[src/rtl/sonic_v1_15_eth_10g_pa_pg_after_timing_adapter.sv]
// Avalon-ST timing adapter behind the 10G pause generator: readyLatency 0 in, READY_LATENCY out.
// Optional stall counter enabled by `SONIC_PA_PG_TA_STALL_CNT_EN.
module sonic_v1_15_eth_10g_pa_pg_after_timing_adapter #(
  parameter int unsigned DATA_W        = 2,
  parameter int unsigned READY_LATENCY = 1,
  parameter int unsigned DEPTH         = 4
) (
  input  logic              clk,
  input  logic              reset_n,
  input  logic [DATA_W-1:0] in_data,
  input  logic              in_valid,
  output logic              in_ready,
  output logic [DATA_W-1:0] out_data,
  output logic              out_valid,
  input  logic              out_ready,
  output logic [15:0]       stall_cnt
);

  localparam int unsigned RL    = READY_LATENCY;
  localparam int unsigned PTR_W = (DEPTH > 1) ? $clog2(DEPTH) : 1;
  localparam int unsigned CNT_W = $clog2(DEPTH + 1);

  generate
    if (RL < 1 || RL > 4) begin : g_bad_rl
      $error("READY_LATENCY must be 1..4");
    end
    if (DEPTH < RL + 1 || (DEPTH & (DEPTH - 1)) != 0) begin : g_bad_depth
      $error("DEPTH must be a power of 2 and at least READY_LATENCY+1");
    end
  endgenerate

  logic [RL-1:0]     rdy_pipe;
  logic              rdy_q;
  logic              en_q;
  logic [CNT_W-1:0]  count;
  logic [PTR_W-1:0]  wr_ptr;
  logic [PTR_W-1:0]  rd_ptr;
  logic [DATA_W-1:0] mem [DEPTH];
  logic              push;
  logic              pop;
  logic              empty;
  logic              full;

  // Handshake decode uses registered state only; out_ready never reaches an output combinationally.
  assign rdy_q     = rdy_pipe[RL-1];
  assign empty     = (count == '0);
  assign full      = (count == CNT_W'(DEPTH));
  assign in_ready  = en_q && !full;
  assign out_valid = rdy_q && !empty;
  assign out_data  = empty ? '0 : mem[rd_ptr];
  assign push      = in_valid && in_ready;
  assign pop       = out_valid;

  always_ff @(posedge clk or negedge reset_n) begin
    if (!reset_n) begin
      rdy_pipe <= '0;
      en_q     <= 1'b0;
      count    <= '0;
      wr_ptr   <= '0;
      rd_ptr   <= '0;
    end else begin
      rdy_pipe[0] <= out_ready;
      for (int unsigned i = 1; i < RL; i++) begin
        rdy_pipe[i] <= rdy_pipe[i-1];
      end
      en_q <= 1'b1;
      if (push) wr_ptr <= wr_ptr + PTR_W'(1);
      if (pop)  rd_ptr <= rd_ptr + PTR_W'(1);
      case ({push, pop})
        2'b10:   count <= count + CNT_W'(1);
        2'b01:   count <= count - CNT_W'(1);
        default: count <= count;
      endcase
    end
  end

  // Storage needs no reset: out_data is masked while the FIFO is empty.
  always_ff @(posedge clk) begin
    if (push) mem[wr_ptr] <= in_data;
  end

`ifdef SONIC_PA_PG_TA_STALL_CNT_EN
  logic [15:0] stall_q;

  always_ff @(posedge clk or negedge reset_n) begin
    if (!reset_n) begin
      stall_q <= 16'h0000;
    end else if (in_valid && !in_ready && stall_q != 16'hFFFF) begin
      stall_q <= stall_q + 16'(1);
    end
  end

  assign stall_cnt = stall_q;
`else
  assign stall_cnt = 16'h0000;
`endif

endmodule
[config.mk]
export PLATFORM = asap7
export DESIGN_NAME = sonic_v1_15_eth_10g_pa_pg_after_timing_adapter
export DESIGN_NICKNAME = d
export VERILOG_FILES = /design/src/rtl/sonic_v1_15_eth_10g_pa_pg_after_timing_adapter.sv
export SDC_FILE = /design/constraint.sdc
export NUM_CORES = 1
export LEC_CHECK = 0
export ABC_CLOCK_PERIOD_IN_PS = 352
export BUFFER_PORTS_ARGS = -buffer_cell BUFx4_ASAP7_75t_R
export CORE_MARGIN = 1.5
export CORE_UTILIZATION = 57
export CORNER = TC
export CTS_BUF_LIST = BUFx8_ASAP7_75t_R BUFx16f_ASAP7_75t_R
export CTS_CLUSTER_SIZE = 10
export DETAILED_ROUTE_END_ITERATION = 7
export PLACE_DENSITY = 0.85
export SLEW_MARGIN = 25
export SYNTH_ARGS = -nofsm -noshare
export SYNTH_HDL_FRONTEND = slang
export SYNTH_SLANG_ARGS = --single-unit
export TNS_END_PERCENT = 20
[constraint.sdc]
# times in ps, capacitances in fF
create_clock -name clk -period 352 [get_ports clk]
set_clock_uncertainty 10 [all_clocks]
set_input_delay 35.2 -clock clk [delete_from_list [all_inputs] [get_ports clk]]
set_output_delay 35.2 -clock clk [all_outputs]
set_load 0.5 [all_outputs]
# Word level (Yosys, flattened, before mapping)
# Memory sizes are Yosys's and may differ from the RTL's.
# Index checks and enable logic that the tools add are counted.
classes:
  eq_ne: 3
  n_reduce_logical: 7
  addsub: 4
  muxes: 4
ops:
  columns: ["cell", "n"]
  rows:
  - ["$pmux W3 S2", 1]
  - ["$add A2 B1 Y2 const B", 2]
  - ["$add A3 B1 Y3 const B", 1]
  - ["$eq A3 B3 Y1 const B", 1]
  - ["$logic_and A1 B1 Y1", 3]
  - ["$logic_not A3 Y1", 1]
  - ["$sub A3 B1 Y3 const B", 1]
  - ["$eq A2 B1 Y1 const B", 1]
  - ["$eq A2 B2 Y1 const B", 1]
  - ["$logic_not A1 Y1", 2]
  - ["$mux W1", 2]
  - ["$mux W2", 1]
  - ["$reduce_bool A2 Y1", 1]
totals:
  wordCells: 24
  inputBits: 6
  mem_count: 1
  out_inout_bits: 20
  ram_bits: 8
  ff_bits: 9
mem_list:
  columns: ["memory", "words", "word_bits", "rd", "rd_ports_with_merged_regs", "wr", "line", "rtl"]
  rows:
  - ["mem", 4, 2, 1, 0, 1, "38", "logic [DATA_W-1:0] mem [DEPTH];"]

# Logic depth before layout (Yosys ltp)
# Gate-level depths: netlist of run 1.
depth:
  depth_word: 6
  mapped_depth: 6
  ltp_nobuf: 4

# Least setup slack after synthesis of run 1
# OpenSTA, ideal clock, no wires.
synth_timing:
  kind: "register to register"
  from: "register count[1]"
  to: "memory mem[2][1]"
  setup_time_ps: 17.1
  arrival_ps: 197.4
  path_buffers: 0
  path_slack_ps: 127.5
  synth_period_minus_slack_ps: 224.5
  t_required_ps: 324.9
  path_stages_with_launch: 5
  path_cell_list: "DFFASRHQNx1 -> NAND2x2 -> OA211x2 -> AND4x2 -> AO21x2"
synth_between:
  elab_chain_len: 6
synth_lines:
  columns: ["item", "line", "rtl"]
  rows:
  - ["start, declared", "35", "logic [CNT_W-1:0] count;"]
  - ["start signal, assigned", "70", "2'b10: count <= count + CNT_W'(1);"]
  - ["start signal, assigned", "71", "2'b01: count <= count - CNT_W'(1);"]
  - ["start signal, assigned", "72", "default: count <= count;"]
  - ["$eq A3 B3 Y1", "47", "assign full = (count == CNT_W'(DEPTH));"]
  - ["$logic_not A1 Y1", "48", "assign in_ready = en_q && !full;"]
  - ["$logic_and A1 B1 Y1", "48", null]
  - ["$logic_and A1 B1 Y1", "51", "assign push = in_valid && in_ready;"]
  - ["$mux W1", "79", "if (push) mem[wr_ptr] <= in_data;"]
  - ["$mux W1 (not written as such)", "79", null]
  - ["end, declared", "38", null]
# Every way passes these cells.

# Final worst setup path of run 1
layout_timing:
  from: "register rd_ptr[0]"
  to: "output out_data[0]"
layout_between:
  elab_chain_len: 2
layout_lines:
  columns: ["item", "line", "rtl"]
  rows:
  - ["start, declared", "37", "logic [PTR_W-1:0] rd_ptr;"]
  - ["start signal, assigned", "68", "if (pop) rd_ptr <= rd_ptr + PTR_W'(1);"]
  - ["$mem_v2 Z4 W2", null, null]
  - ["$mux W2", "50", "assign out_data = empty ? '0 : mem[rd_ptr];"]
  - ["end, declared", "13", "output logic [DATA_W-1:0] out_data,"]
# Every way passes these cells.

==> impl_metrics.yaml, run 1 <==
power:
  p_per_area_nw_per_um2: 17800
  peakVddDrop_mv: 8.29
  p_leak_nw: 11.2
  power_w: 0.000294
clock_tree:
  cts_setup_buffers: 0
  htreeDepth: 1
  cts_hold_buf: 3
  clkTransAtPathRegs_ps: 14
  cts_made_buffers: 3
  clockBufferDepth: 2
  cts_tree: "built"
  clock-sinks: 17
  cts-resized-gates: 0
  clockRootBuffer: "BUFx8"
  clkLatencyLatePin_ps: 44
timing:
  max_slew_margin: 0.727
  rsz0062_at_grt: "no"
  period_minus_slack_ps: 283
  period_share: 0.805
  slew_violations: 0
  setup_violations: 0
  timing.fmax_mhz: 3530
  hold_viol: 0
  tightest_slew_ps: 87.3
  tns_ps: 0
synthesis:
  syn_area_um2: 14.4
  synth_area_leader_cell: "DFFASRHQNx1"
  yosysTopAreaCellShare: 0.238
  yosysSeqAreaShare: 0.400
  synth_warnings: 1
  syn_area_per_cell_um2: 0.126
  ys_top_cells_by_count: "BUFx2, INVx1, DFFASRHQNx1, DFFHQNx1, OA211x2"
  synthTopCellsByArea: "DFFASRHQNx1, DFFHQNx1, BUFx2"
  synth_cells: 114
  synth_cell_type_count: 26
  synthFlopType: "DFFASRHQNx1"
  yosysMostFrequentCell: "BUFx2"
  synthArstFlopShare: 0.529
  ys_seq_elements: 17
final_layout:
  nets: 140
  antennaDiodeCount: 0
  area_growth_pct: 14.7
  drive_above_1_share: 0.323
drt:
  m4_length_um: 23
  wl_m3_um: 122
  top_layer_used: "M5"
  m2Wirelength_um: 84
  wl_per_cell_um: 1.44
  ant_nets: 0
  wirelength_um: 243
  vias_per_cell: 5.63
  drt_first_pass_iters: 4
  vias: 952
  drc_errors: 0
  drtIter0Drc: 40
worst_setup_path:
  critPathBufInv: 1
  crit_type: "reg -> out"
  required_ps: 307
  max_stage_delay_ps: 92
  path_max_fanout: 10
  crit_path_end_kind: "output port"
  crit_slowest_cell: "DFFASRHQNx1"
  cp_cell_sequence: "NAND2x1, OA211x2, OA21x2, BUFx4"
  crit_arrival_ps: 238
  path_delay_family: "flip-flops"
  critPathLaunchType: "flop"
min_path:
  hp-class: "in -> reg"
placed_design:
  gp_congestion: 0.519
  io_buffers: 9
  post-dp-hpwl_um: 194
global_route:
  grt.overflow.total: 0
  grt_max_degree: 11
  grt_pass1_wl_um: 399
  track_usage: 0.0469
  grt_pass1_vias: 871
die:
  io-pin-count: 26
  core-area_um2: 24.1
  die-area_um2: 64.3
  start_util: 0.595
  die_x_um: 8.02
  die_h_um: 8.02
  row_count: 18
flow_run:
  maxCapViolCount: 0
status:
  status: "complete, no violations"
stage by stage:
| stage | hold slack [ps] | cells | setup slack [ps] | instance area (um2) | util |
|---|---|---|---|---|---|
| floorplan | 4.04 | 138 | 128 | 15.4 | - |
| global placement | 27.6 | 162 | 119 | 15.7 | 0.650 |
| detailed placement | 27.9 | 162 | 118 | 15.7 | 0.650 |
| CTS | 6.35 | 169 | 69.1 | 16.5 | 0.682 |
| global route | 6.12 | 169 | 61.8 | 16.5 | 0.682 |
| finish | 6.66 | 169 | 68.7 | 16.5 | 0.682 |
state kept, by name, summed over array words and instances (netlist names):
| signal | cells |
|---|---|
| count | 3 |
| wr_ptr | 2 |
| en_q | 1 |
| mem | 8 |
| rdy_pipe | 1 |
| rd_ptr | 2 |
kinds of logic after synthesis:
kind of cell	Yosys count	share of synthesized area
simple gates	31	0.205
xor+xnor	5	0.0558
other cells	2	0.00609
compound gates	22	0.166
buf+inv	37	0.166
flops	17	0.400
layout by cell type, fill, tap and decap left out:
| cell | netlist | layout |
|---|---|---|
| INVx1 | 16 | 17 |
| TIELOx1 | 1 | 16 |
| TIEHIx1 | 1 | 10 |
| DFFASRHQNx1 | 9 | 9 |
| BUFx4 | 0 | 9 |
| OA211x2 | 8 | 8 |
| DFFHQNx1 | 8 | 8 |
| NAND2x1 | 7 | 7 |
| AND3x1 | 6 | 6 |
| AO21x2 | 6 | 6 |
| NOR2x1 | 4 | 4 |
| AND4x2 | 4 | 4 |
| XNOR2x2 | 4 | 4 |
| OR4x1 | 3 | 3 |
| OR3x1 | 3 | 3 |
| AOI21x1 | 3 | 3 |
| BUFx8 | 0 | 3 |
| BUFx2 | 18 | 3 |
| OA21x2 | 2 | 2 |
| AO21x1 | 2 | 2 |
| NAND2x2 | 1 | 1 |
| OR2x2 | 1 | 1 |
| XOR2x2 | 1 | 1 |
| AND4x1 | 1 | 1 |
| AND2x2 | 1 | 1 |
| OAI21x1 | 1 | 1 |
power breakdown:
group          internal, W  leakage (nW)  switching (W)
Clock            0.0000295         0.742      0.0000184
Combinational    0.0000719          7.05      0.0000467
Sequential       0.0000959          3.40      0.0000316
Total             0.000197          11.2      0.0000967
worst paths after layout:
check / startpoint / to / slack (ps) / cells past startpoint
hold reg to reg: mem[0][0]$_DFFE_PP_ / mem[0][0]$_DFFE_PP_ / 47 / 1
setup / recovery: rd_ptr[0]$_DFFE_PN0P_ / out_data[0] / 69 / 4
setup reg to reg: count[1]$_DFFE_PN0P_ / mem[2][1]$_DFFE_PP_ / 118 / 4
hold / removal: out_ready / rdy_pipe$_DFF_PN0_ / 7 / 2
min in group asynchronous: reset_n / rd_ptr[0]$_DFFE_PN0P_ / 16 / 3
max in group asynchronous: reset_n / count[2]$_DFFE_PN0P_ / 304 / 3
per-layer routing:
layer	track usage	vias up
M5	0.0195	0
M6	0	0
M1	-	369
M4	0.0180	19
M3	0.0934	77
M7	0	-
M2	0.0974	487
layout make-up:
type / count / area, um2
fillers: 123 / 7.67
multi-input cells: 58 / 6.14
flip-flops and latches: 17 / 5.74
repair buffers: 12 / 1.14
tie cells: 26 / 1.14
well taps: 36 / 1.05
inverters: 16 / 0.700
clock buffers: 3 / 0.525
clock inverters: 1 / 0.0437
(Power assumes the default switching activity.)
==> run 2: changes to the inputs <==
- ABC_CLOCK_PERIOD_IN_PS: 352 -> 235
- CORE_UTILIZATION: 57 -> 48
- PLACE_DENSITY: 0.85 -> 0.77
- clock period: 352 -> 235 ps (I/O delays scaled with it)
==> run 2 against run 1 <==
The flow now finishes with violations (negative setup slack). Utilization is 5.8 points lower. Setup slack worse by 84 ps. Die area is 12% higher. Critical path depth is 1 higher.
==> impl_metrics.yaml, run 2 (synthesis results as in run 1) <==
final_layout:
  largest_reg_flops: 8
  drive_above_1_share: 0.380
  top_register: "mem"
  final_cell_count_no_fill: 180
  antennaDiodeCount: 0
  post-route-util: 0.624
  final_cell_mix: "TIELOx1, INVx1, TIEHIx1"
  layout_commonest_cell: "TIELOx1"
  largest_registers: "mem: 8 flops, count: 3 flops"
  fillCellCount: 156
  nets: 149
  area_growth_pct: 21.6
drt:
  ant_nets: 0
  drc_errors: 0
  wl_per_cell_um: 1.36
  drtIter0Drc: 59
  drt_first_pass_iters: 3
  vias: 972
  wirelength_um: 244
  vias_per_cell: 5.40
global_route:
  grt_max_degree: 11
  grt_pass1_vias: 916
  grt.overflow.total: 0
  grt_pass1_wl_um: 399
  track_usage: 0.0440
timing:
  period_share: 1.06
  tightest_slew_ps: 57.6
  tns_ps: -32.5
  slew_violations: 0
  period_minus_slack_ps: 250
  timing.fmax_mhz: 4000
  setup_violations: 3
  hold_viol: 0
  rsz0062_at_grt: "yes"
  max_slew_margin: 0.820
  whs_ps: 4.32
  fin_ws_ps: -14.8
placed_design:
  dp.cells: 169
  place_ws_ps: 1.59
  io_buffers: 9
  gp_congestion: 0.533
  post-dp-hpwl_um: 197
worst_setup_path:
  crit_path_end_kind: "output port"
  critPathLaunchType: "flop"
  crit_type: "reg -> out"
  required_ps: 202
  r2r_end: "count[0]$_DFFE_PN0P_"
  ff2ff_setup_slack_ps: 5
  reg2reg_depth: 5
  timing.rr.start: "count[1]$_DFFE_PN0P_"
  path_max_fanout: 5
  crit_arrival_ps: 216
clock_tree:
  clkLatencyLatePin_ps: 44
  clock-sinks: 17
  cts_tree: "built"
  clockRootBuffer: "BUFx8"
  clkTransAtPathRegs_ps: 14
  htreeDepth: 1
  cts_made_buffers: 3
  clockBufferDepth: 2
flow_run:
  maxCapViolCount: 0
die:
  io-pin-count: 26
  die-area_um2: 71.7
  die_x_um: 8.47
  start_util: 0.513
  die_h_um: 8.47
  core-area_um2: 28.0
  row_count: 19
power:
  peakVddDrop_mv: 14.7
  p_leak_nw: 12.5
  p_per_area_nw_per_um2: 27300
status:
  status: "finished with violations"
  violations: "negative setup slack"
min_path:
  hp-class: "in -> async"
-- run 2: metrics by stage --
| step | power [W] | area, um2 |
|---|---|---|
| final | 0.000477 | 17.5 |
| after global routing | 0.000494 | 17.5 |
| after CTS | 0.000474 | 17.4 |
| after detailed placement | 0.000384 | 16.2 |
| after global placement | 0.000381 | 16.2 |
| after floorplan | 0.000348 | 15.4 |
-- run 2: worst max-delay path, cell delays in order, from the launching register on --
cell and delay (ps):
DFFASRHQNx1 63, BUFx6f 24, NAND2x1 8, OA211x2 35, OA21x2 26, BUFx6f 16
-- run 2: layout make-up --
cell class                 instances  area (um2)  share of cell area
multi-input combinational         58        6.14               0.351
tie                               26        1.14              0.0651
tap                               38        1.11              0.0634
timing repair buffer              21        2.04               0.117
sequential                        17        5.74               0.329
clock inverter                     1      0.0583             0.00334
clock buffer                       3       0.525              0.0301
inverter                          16       0.714              0.0409
-- run 2: worst max path at each step --
stage | start | end | slack, ps | cells past startpoint
final | rd_ptr[0]$_DFFE_PN0P_ | out_data[0] | -15 | 5
after global routing | rd_ptr[0]$_DFFE_PN0P_ | out_data[0] | -21 | 5
after CTS | rd_ptr[0]$_DFFE_PN0P_ | out_data[0] | -18 | 5
after detailed placement | count[1]$_DFFE_PN0P_ | mem[0][1]$_DFFE_PP_ | 2 | 4
after global placement | count[1]$_DFFE_PN0P_ | mem[2][1]$_DFFE_PP_ | 7 | 4
after floorplan | count[1]$_DFFE_PN0P_ | mem[2][1]$_DFFE_PP_ | 11 | 4
-- run 2: per-layer routing --
layer / wire (um) / track usage / vias up / share of wire
M6: 0 / 0 / 0 / 0
M2: 95 / 0.0961 / 523 / 0.39
M7: 0 / 0 / - / 0
M3: 112 / 0.0809 / 48 / 0.46
M5: 14 / 0.0222 / 0 / 0.057
M4: 21 / 0.0177 / 14 / 0.086
M1: - / - / 387 / -
-- run 2: report_power, final --
group	leakage [nW]	total, W	internal (W)	switching (W)
combinational	8.34	0.000233	0.000135	0.0000982
sequential	3.40	0.000170	0.000143	0.0000270
clock	0.767	0.0000731	0.0000444	0.0000287
-- run 2: repair_timing --
action,4_1_cts,5_1_grt
endpoints found under the hold margin,10,0
hold buffers,4,0
pin swaps,6,5
gates resized for setup,4,1
setup endpoints to repair,4,5
gates cloned,1,0
setup buffers,1,1
==> run 3: changes to the inputs <==
- ABC_AREA: not set -> 1
- SLEW_MARGIN: 25 -> not set
==> run 3 against run 2 <==
The flow still finishes with violations (negative setup slack). Routed wire length rose by 1.2%. Maximum frequency is 0.46% higher. Die area is 1.4% lower. Critical path depth stayed put. Combinational power increased by 20%. Cell count is 2.2% higher. Power is 13% higher. Worst hold slack worse by 2.9 ps. Highest routed layer unchanged.
==> impl_metrics.yaml, run 3 <==
placed_design:
  placed_area_um2: 17.3
  gp_congestion: 0.496
  io_buffers: 9
  post-dp-hpwl_um: 206
  dp.cells: 172
synthesis:
  ys_top_cells_by_count: "BUFx2, NAND2x1, OAI21x1, INVx1"
  syn_area_per_cell_um2: 0.134
  synth_area_leader_cell: "DFFASRHQNx1"
  yosysMostFrequentCell: "BUFx2"
  synth_cell_type_count: 23
  synthFlopType: "DFFASRHQNx1"
  yosysTopAreaCellShare: 0.243
  synth_comb_area_leader: "simple AND/OR/NAND/NOR gates"
  synth_xor_area_frac: 0.0581
  synthTopCellsByArea: "DFFASRHQNx1, DFFHQNx1, OAI21x1"
  synth_cells: 105
  ys_seq_elements: 17
  synth_warnings: 1
  syn_area_um2: 14.1
  yosysSeqAreaShare: 0.409
  synth-compound-area-share: 0.191
  synthArstFlopShare: 0.529
  synth-simple-area-share: 0.212
  synthAdderAreaFrac: 0
power:
  p_leak_nw: 13.8
  peakVddDrop_mv: 13.9
  power_frac_clock: 0.132
  p_int_w: 0.000348
  p_per_area_nw_per_um2: 28600
  pwr-share-seq: 0.351
  comb_power_share: 0.517
  switching_share: 0.355
  switchingPower_w: 0.000191
drt:
  drt_first_pass_iters: 3
  ant_nets: 0
  vias: 918
  wirelength_um: 247
  drtIter0Drc: 8
  wl_per_cell_um: 1.34
  drc_errors: 0
  wl_m3_um: 117
  m4_length_um: 22
  vias_per_cell: 4.99
  m2Wirelength_um: 98
timing:
  max_slew_margin: 0.771
  setup_violations: 17
  hold_viol: 0
  period_share: 1.06
  tightest_slew_ps: 73.2
  timing.fmax_mhz: 4020
  whs_ps: 1.43
  fin_ws_ps: -13.7
  slew_violations: 0
  tns_ps: -115
  rsz0062_at_grt: "yes"
  period_minus_slack_ps: 249
final_layout:
  layout_commonest_cell: "TIELOx1"
  drive_above_1_share: 0.363
  fin_area_um2: 18.9
  largest_registers: "mem: 8 flops, count: 3 flops"
  antennaDiodeCount: 0
  top_register: "mem"
  fillCellCount: 131
  final_cell_count_no_fill: 184
  final_cell_mix: "TIELOx1, BUFx3, OAI21x1"
  nets: 153
  largest_reg_flops: 8
  area_growth_pct: 34.4
clock_tree:
  cts_made_buffers: 3
  cts_tree: "built"
  clockBufferDepth: 2
  htreeDepth: 1
  clkTransAtPathRegs_ps: 14
  clock-sinks: 17
  clkLatencyLatePin_ps: 44
  clockRootBuffer: "BUFx8"
worst_setup_path:
  crit_arrival_ps: 215
  crit_type: "reg -> out"
  reg2reg_depth: 8
  required_ps: 202
  path_max_fanout: 5
  timing.rr.start: "count[1]$_DFFE_PN0P_"
  ff2ff_setup_slack_ps: -11
  r2r_end: "mem[1][1]$_DFFE_PP_"
  crit_path_end_kind: "output port"
  critPathLaunchType: "flop"
die:
  core-area_um2: 27.4
  row_count: 19
  start_util: 0.512
  die_h_um: 8.41
  die_x_um: 8.41
  die-area_um2: 70.7
  io-pin-count: 26
global_route:
  track_usage: 0.0482
  grt.overflow.total: 0
  grt_pass1_wl_um: 430
  grt_pass1_vias: 934
  grt_max_degree: 10
status:
  status: "finished with violations"
  violations: "negative setup slack"
flow_run:
  maxCapViolCount: 0
min_path:
  min_from: "in_data[0]"
  hold_end: "mem[0][0]$_DFFE_PP_"
  hp-class: "in -> reg"
  hold_depth: 3
-- run 3: stage by stage --
stage / setup WS, ps / total power (W) / utilization
final: -13.7 / 0.000540 / 0.689
after global placement: -2.68 / 0.000441 / 0.629
after CTS: -16.2 / 0.000531 / 0.678
after floorplan: -18.4 / 0.000370 / -
after detailed placement: -4.01 / 0.000447 / 0.629
after global routing: -21.7 / 0.000561 / 0.689
-- run 3: worst max-delay path by stage --
stage	start	to
floorplan	count[1]$_DFFE_PN0P_	count[0]$_DFFE_PN0P_
global placement	count[1]$_DFFE_PN0P_	count[0]$_DFFE_PN0P_
detailed placement	count[1]$_DFFE_PN0P_	count[0]$_DFFE_PN0P_
CTS	rd_ptr[0]$_DFFE_PN0P_	out_data[0]
global route	rd_ptr[0]$_DFFE_PN0P_	out_data[1]
finish	rd_ptr[0]$_DFFE_PN0P_	out_data[0]
-- run 3: what timing repair did --
| item | 4_1_cts | 5_1_grt |
|---|---|---|
| pin swaps | 11 | 3 |
| hold endpoints to repair | 10 | 0 |
| setup buffers | 1 | 3 |
| hold buffers | 4 | 0 |
| gates resized for setup | 12 | 1 |
| endpoints found under the setup margin | 9 | 18 |
-- run 3: critical path, cell delays in order (launching register included) --
cell and delay [ps]:
DFFASRHQNx1 73, INVx1 18, AO21x1 25, AO21x1 24
AOI21x1 14, BUFx4f 18
-- run 3: cell families after synthesis --
| kind of cell | count (synthesis) |
|---|---|
| AOI/OAI and AO/OA | 25 |
| xor gates and xnor gates | 5 |
| buffers and inverters | 28 |
| DFF | 17 |
| other | 2 |
| and+or+nand+nor | 28 |
-- run 3: layout make-up --
| class | instances | area (um2) | share of cell area |
|---|---|---|---|
| inverter | 12 | 0.612 | 0.0324 |
| tie | 26 | 1.14 | 0.0602 |
| clock buffer | 3 | 0.525 | 0.0278 |
| timing repair buffer | 29 | 2.78 | 0.147 |
| multi-input combinational | 58 | 6.94 | 0.367 |
| tap | 38 | 1.11 | 0.0586 |
| clock inverter | 1 | 0.0437 | 0.00231 |
| sequential | 17 | 5.74 | 0.304 |
-- run 3: power groups by stage --
| stage | registers [W] | clock network [W] | logic (W) |
|---|---|---|---|
| after floorplan | 0.000194 | 0 | 0.000176 |
| after global placement | 0.000190 | 0 | 0.000250 |
| after detailed placement | 0.000192 | 0 | 0.000255 |
| after CTS | 0.000190 | 0.0000722 | 0.000269 |
| after global routing | 0.000193 | 0.0000758 | 0.000292 |
| final | 0.000189 | 0.0000714 | 0.000279 |
-- run 3: per-layer routing --
layer  GRT usage  up-vias  share of wire
M2         0.102      482           0.40
M4        0.0225       14          0.089
M5        0.0174        0          0.040
M6             0        0              0
M1             -      369              -
M3        0.0939       53           0.47
M7             0        -              0
